==> config.mk <==
export PLATFORM = asap7
export DESIGN_NAME = bit_serializer
export DESIGN_NICKNAME = d
export VERILOG_FILES = /design/src/rtl/bit_serializer.sv
export SDC_FILE = /design/constraint.sdc
export NUM_CORES = 1
export LEC_CHECK = 0
export ABC_AREA = 1
export CORE_UTILIZATION = 34
export CORNER = BC
export CTS_BUF_LIST = BUFx8_ASAP7_75t_R
export DETAILED_ROUTE_END_ITERATION = 10
export DONT_BUFFER_PORTS = 1
export SETUP_SLACK_MARGIN = 2.0
export SYNTH_ARGS = -nofsm -noshare
export SYNTH_HDL_FRONTEND = slang
export SYNTH_SLANG_ARGS = --single-unit
==> constraint.sdc <==
# times in ps, capacitances in fF
create_clock -name clk -period 250 [get_ports clk]
set_clock_uncertainty 15 [all_clocks]
set_input_delay 50 -clock clk [delete_from_list [all_inputs] [get_ports clk]]
set_output_delay 50 -clock clk [all_outputs]
set_load 1 [all_outputs]
==> src/rtl/bit_serializer.sv <==
// Parallel-to-serial shifter: loads a DATA_W-bit word and emits it one bit per bit_en strobe.
// Latency: first bit on dout one cycle after the accept edge; back-to-back words leave no gap.
// Backpressure: din_ready is high in IDLE or on an advancing last bit; bit_en=0 freezes the frame.
module bit_serializer #(
  parameter int DATA_W    = 8,
  parameter bit MSB_FIRST = 1'b1
) (
  input  logic              clk,
  input  logic              rst,
  input  logic [DATA_W-1:0] din,
  input  logic              din_valid,
  output logic              din_ready,
  input  logic              bit_en,
  output logic              dout,
  output logic              dout_valid,
  output logic              dout_last,
  output logic              busy
);

  // Counter holds the number of bits still to come after the one on dout.
  localparam int CW = (DATA_W > 1) ? $clog2(DATA_W) : 1;

  localparam logic [0:0] IDLE  = 1'b0;
  localparam logic [0:0] SHIFT = 1'b1;

  logic [0:0]        state;
  logic [DATA_W-1:0] sreg;
  logic [CW-1:0]     cnt;
  logic              in_shift;
  logic              cnt_zero;
  logic              last_adv;
  logic              load;
  logic [DATA_W-1:0] sreg_adv;

  assign in_shift = (state == SHIFT);
  assign cnt_zero = (cnt == '0);

  // The last bit is being consumed this cycle, so a new word may take its place.
  assign last_adv  = in_shift && cnt_zero && bit_en;
  assign din_ready = (state == IDLE) || last_adv;
  assign load      = din_valid && din_ready;

  // Next bit moves toward the output end; vacated positions fill with zero.
  assign sreg_adv = MSB_FIRST ? {sreg[DATA_W-2:0], 1'b0}
                              : {1'b0, sreg[DATA_W-1:1]};

  // Frame control: load, advance on strobe, drop back to IDLE after the last bit.
  always_ff @(posedge clk or posedge rst) begin
    if (rst) begin
      state <= IDLE;
      sreg  <= '0;
      cnt   <= '0;
    end else if (load) begin
      state <= SHIFT;
      sreg  <= din;
      cnt   <= CW'(DATA_W - 1);
    end else if (in_shift && bit_en) begin
      if (cnt_zero) begin
        state <= IDLE;
        sreg  <= '0;
      end else begin
        sreg <= sreg_adv;
        cnt  <= cnt - CW'(1);
      end
    end
  end

  // Outputs decode straight from state so reset clears them without a clock.
  assign dout       = in_shift ? (MSB_FIRST ? sreg[DATA_W-1] : sreg[0]) : 1'b0;
  assign dout_valid = in_shift;
  assign dout_last  = in_shift && cnt_zero;
  assign busy       = in_shift;

endmodule

==> flow_metrics.tcl <==
set metrics [dict create \
    worst_pin_slew_ps 79.2 \
    min_path_type "in2reg" \
    critPathLaunchType "flop" \
    clk_transition_reported_paths_ps 9 \
    dieArea_um2 59.0 \
    postCtsSetupBuffers 0 \
    ant_nets 0 \
    seqPwrFrac_pct 36.0 \
    drc 0 \
    fmaxAchievable_mhz 4890 \
    rsz0062_at_grt "false" \
    synth.cell_area_um2 11.0 \
    finalHoldViolCount 0 \
    clock_latency_ps 32 \
    vias 671 \
    die_w_um 7.68 \
    yosys.cell_types.count 20 \
    rows 20 \
    power_frac_comb_pct 46.0 \
    grt-ovfl-total 0 \
    cp.required_ps 185 \
    ys_warn_count 1 \
    final_layout_size_suffix_gt1_share_pct 18.5 \
    p_per_area_mw_per_mm2 33600 \
    syn_avg_cell_area_um2 0.137 \
    port_buffers 0 \
    drv_cap 0 \
    setup_viol 0 \
    reg2reg_depth 6 \
    antenna_cells 0 \
    relSlewSlack_pct 75.3 \
    cts_tree "done" \
    synth_cells 80 \
    cts_root_buf "BUFx8" \
    ys_ff_latch 12 \
    grt_pass1_vias 671 \
    drv_slew 0 \
    clock_path_buffers 2 \
    drt-total-wl_um 182 \
    outcome "completed" \
    worstReg2RegEnd "sreg[6]" \
    syn_to_final_growth_pct 18.4 \
    gp_routability_congestion 0.482 \
    cts_sinks 12 \
    cellInternalPower_uw 257 \
    wire_per_inst_um 1.38 \
    synthDominantCellAreaShare_pct 41.5 \
    arrival_ps 139 \
    ys_seq_area_share_pct 41.5 \
    setup_slack_ps 45.5 \
    grt_pass1_wl_um 310 \
    finalNetCount 106 \
    placed_area_um2 12.5 \
    period_share_pct 81.8 \
    power.switching_uw 180 \
    setup_tns_ps 0 \
    cp_max_fo 4 \
    cts-resized-gates 0 \
    ir_drop_uv 12000 \
    synth.largest_area_cell "DFFASRHQNx1" \
    critPathKind "reg2out" \
    gr-usage-all-layers_pct 4.28 \
    core_area_um2 30.3 \
    grt_max_degree 13 \
    pwr-share-clk_pct 18.0 \
    io_pins 17 \
    cts_buffers 3 \
    total_power_uw 436 \
    dp_hpwl_um 141 \
    dr.pass1.iters 2 \
    p_leak_uw 0.00576 \
    synth_area_leaders "DFFASRHQNx1 41%, AOI21x1 15%, NOR2x1 8.0%" \
    critPathCapture "din_ready" \
    sw_frac_of_total_pct 41.1 \
    drt_iter0_markers 7 \
    htreeDepth 1 \
    end_kind "primary output" \
    cts_hold_buf 0 \
    utilization_pct 42.8 \
    die_h_um 7.68 \
    regToRegSetupSlack_ps 59 \
    design_area_um2 13.0 \
    start_util_pct 36.2 \
    crit_start "cnt[0]" \
    dpl_worst_slack_ps 60.2 \
    fin_crit_ps 204 \
    r2r_start "cnt[2]" \
    via_per_inst 5.08 \
]
==> cell usage in the layout, fill, tap and decap left out, drive strengths merged <==
cell type  Yosys  final
AOI21         14     14
DFFASRHQN     12     12
TIEHI          1     12
NOR2          11     11
INV           11     11
NAND2         10     10
AND2           5      5
OAI21          4      4
BUF            2      3
AO21           3      3
NAND3          2      2
OR2            2      2
AOI22          1      1
OR3            1      1
AO22           1      1
==> cells in the mapped netlist <==
cell          n
INVx2         2
AO22x2        1
NOR2x1       10
AOI22x1       1
TIEHIx1       1
NAND2x1       8
AOI21x1      14
OR2x2         2
NAND3x1       2
AO21x1        2
OAI21x1       4
AO21x2        1
BUFx2         1
BUFx3         1
NOR2x2        1
NAND2x2       2
INVx1         9
DFFASRHQNx1  12
OR3x1         1
AND2x2        5
==> sequential cells by signal, indices dropped and copies added (netlist names) <==
signal and flops:
busy 1, sreg 8, cnt 3
==> cell type report <==
type	count	area, um^2
clock buffer	3	0.525
inverter	11	0.510
sequential	12	4.55
multi-input combinational	54	5.70
tie	12	0.525
fill	167	17.4
tap	40	1.17
==> power groups by stage <==
stage | Sequential (uW) | Combinational [uW] | Clock (uW)
floorplan | 155 | 191 | 0
global placement | 159 | 200 | 0
detailed placement | 158 | 202 | 0
CTS | 158 | 203 | 80.3
global route | 160 | 213 | 81.7
finish | 157 | 201 | 78.5
==> per-stage QoR <==
stage / cells / hold slack, ps
after floorplan: 91 / 25.1
after global placement: 129 / 28.0
after detailed placement: 129 / 28.3
after CTS: 132 / 2.55
after global routing: 132 / 2.33
final: 132 / 2.92
==> critical path: stages, from the launching register on <==
cell	delay, ps
DFFASRHQNx1	55
NAND3x1	29
OAI21x1	23
==> worst min path at each step <==
stage / slack [ps] / from / cells after the start / end
2_1_floorplan: 25 / cnt[2] / 1 / cnt[1]
3_3_place_gp: 28 / cnt[2] / 1 / cnt[1]
3_5_place_dp: 28 / cnt[2] / 1 / cnt[1]
4_1_cts: 3 / din[0] / 1 / sreg[0]
5_1_grt: 2 / din[0] / 1 / sreg[0]
6_report: 3 / din[0] / 1 / sreg[0]
==> routing by layer <==
| metal | vias to the layer above | global-route usage [%] | wire, um |
|---|---|---|---|
| M1 | 266 | - | - |
| M2 | 367 | 9.59 | 79 |
| M3 | 31 | 7.29 | 78 |
| M4 | 7 | 2.40 | 18 |
| M5 | 0 | 2.02 | 6 |
| M6 | 0 | 0 | 0 |
| M7 | - | 0 | 0 |
==> kinds of logic after synthesis <==
family          Yosys count  synth area share (%)
other cells               1                 0.399
flops                    12                  41.5
simple gates             31                  27.7
buf+inv                  13                  6.12
compound gates           23                  24.3
(Power assumes the default switching activity.)
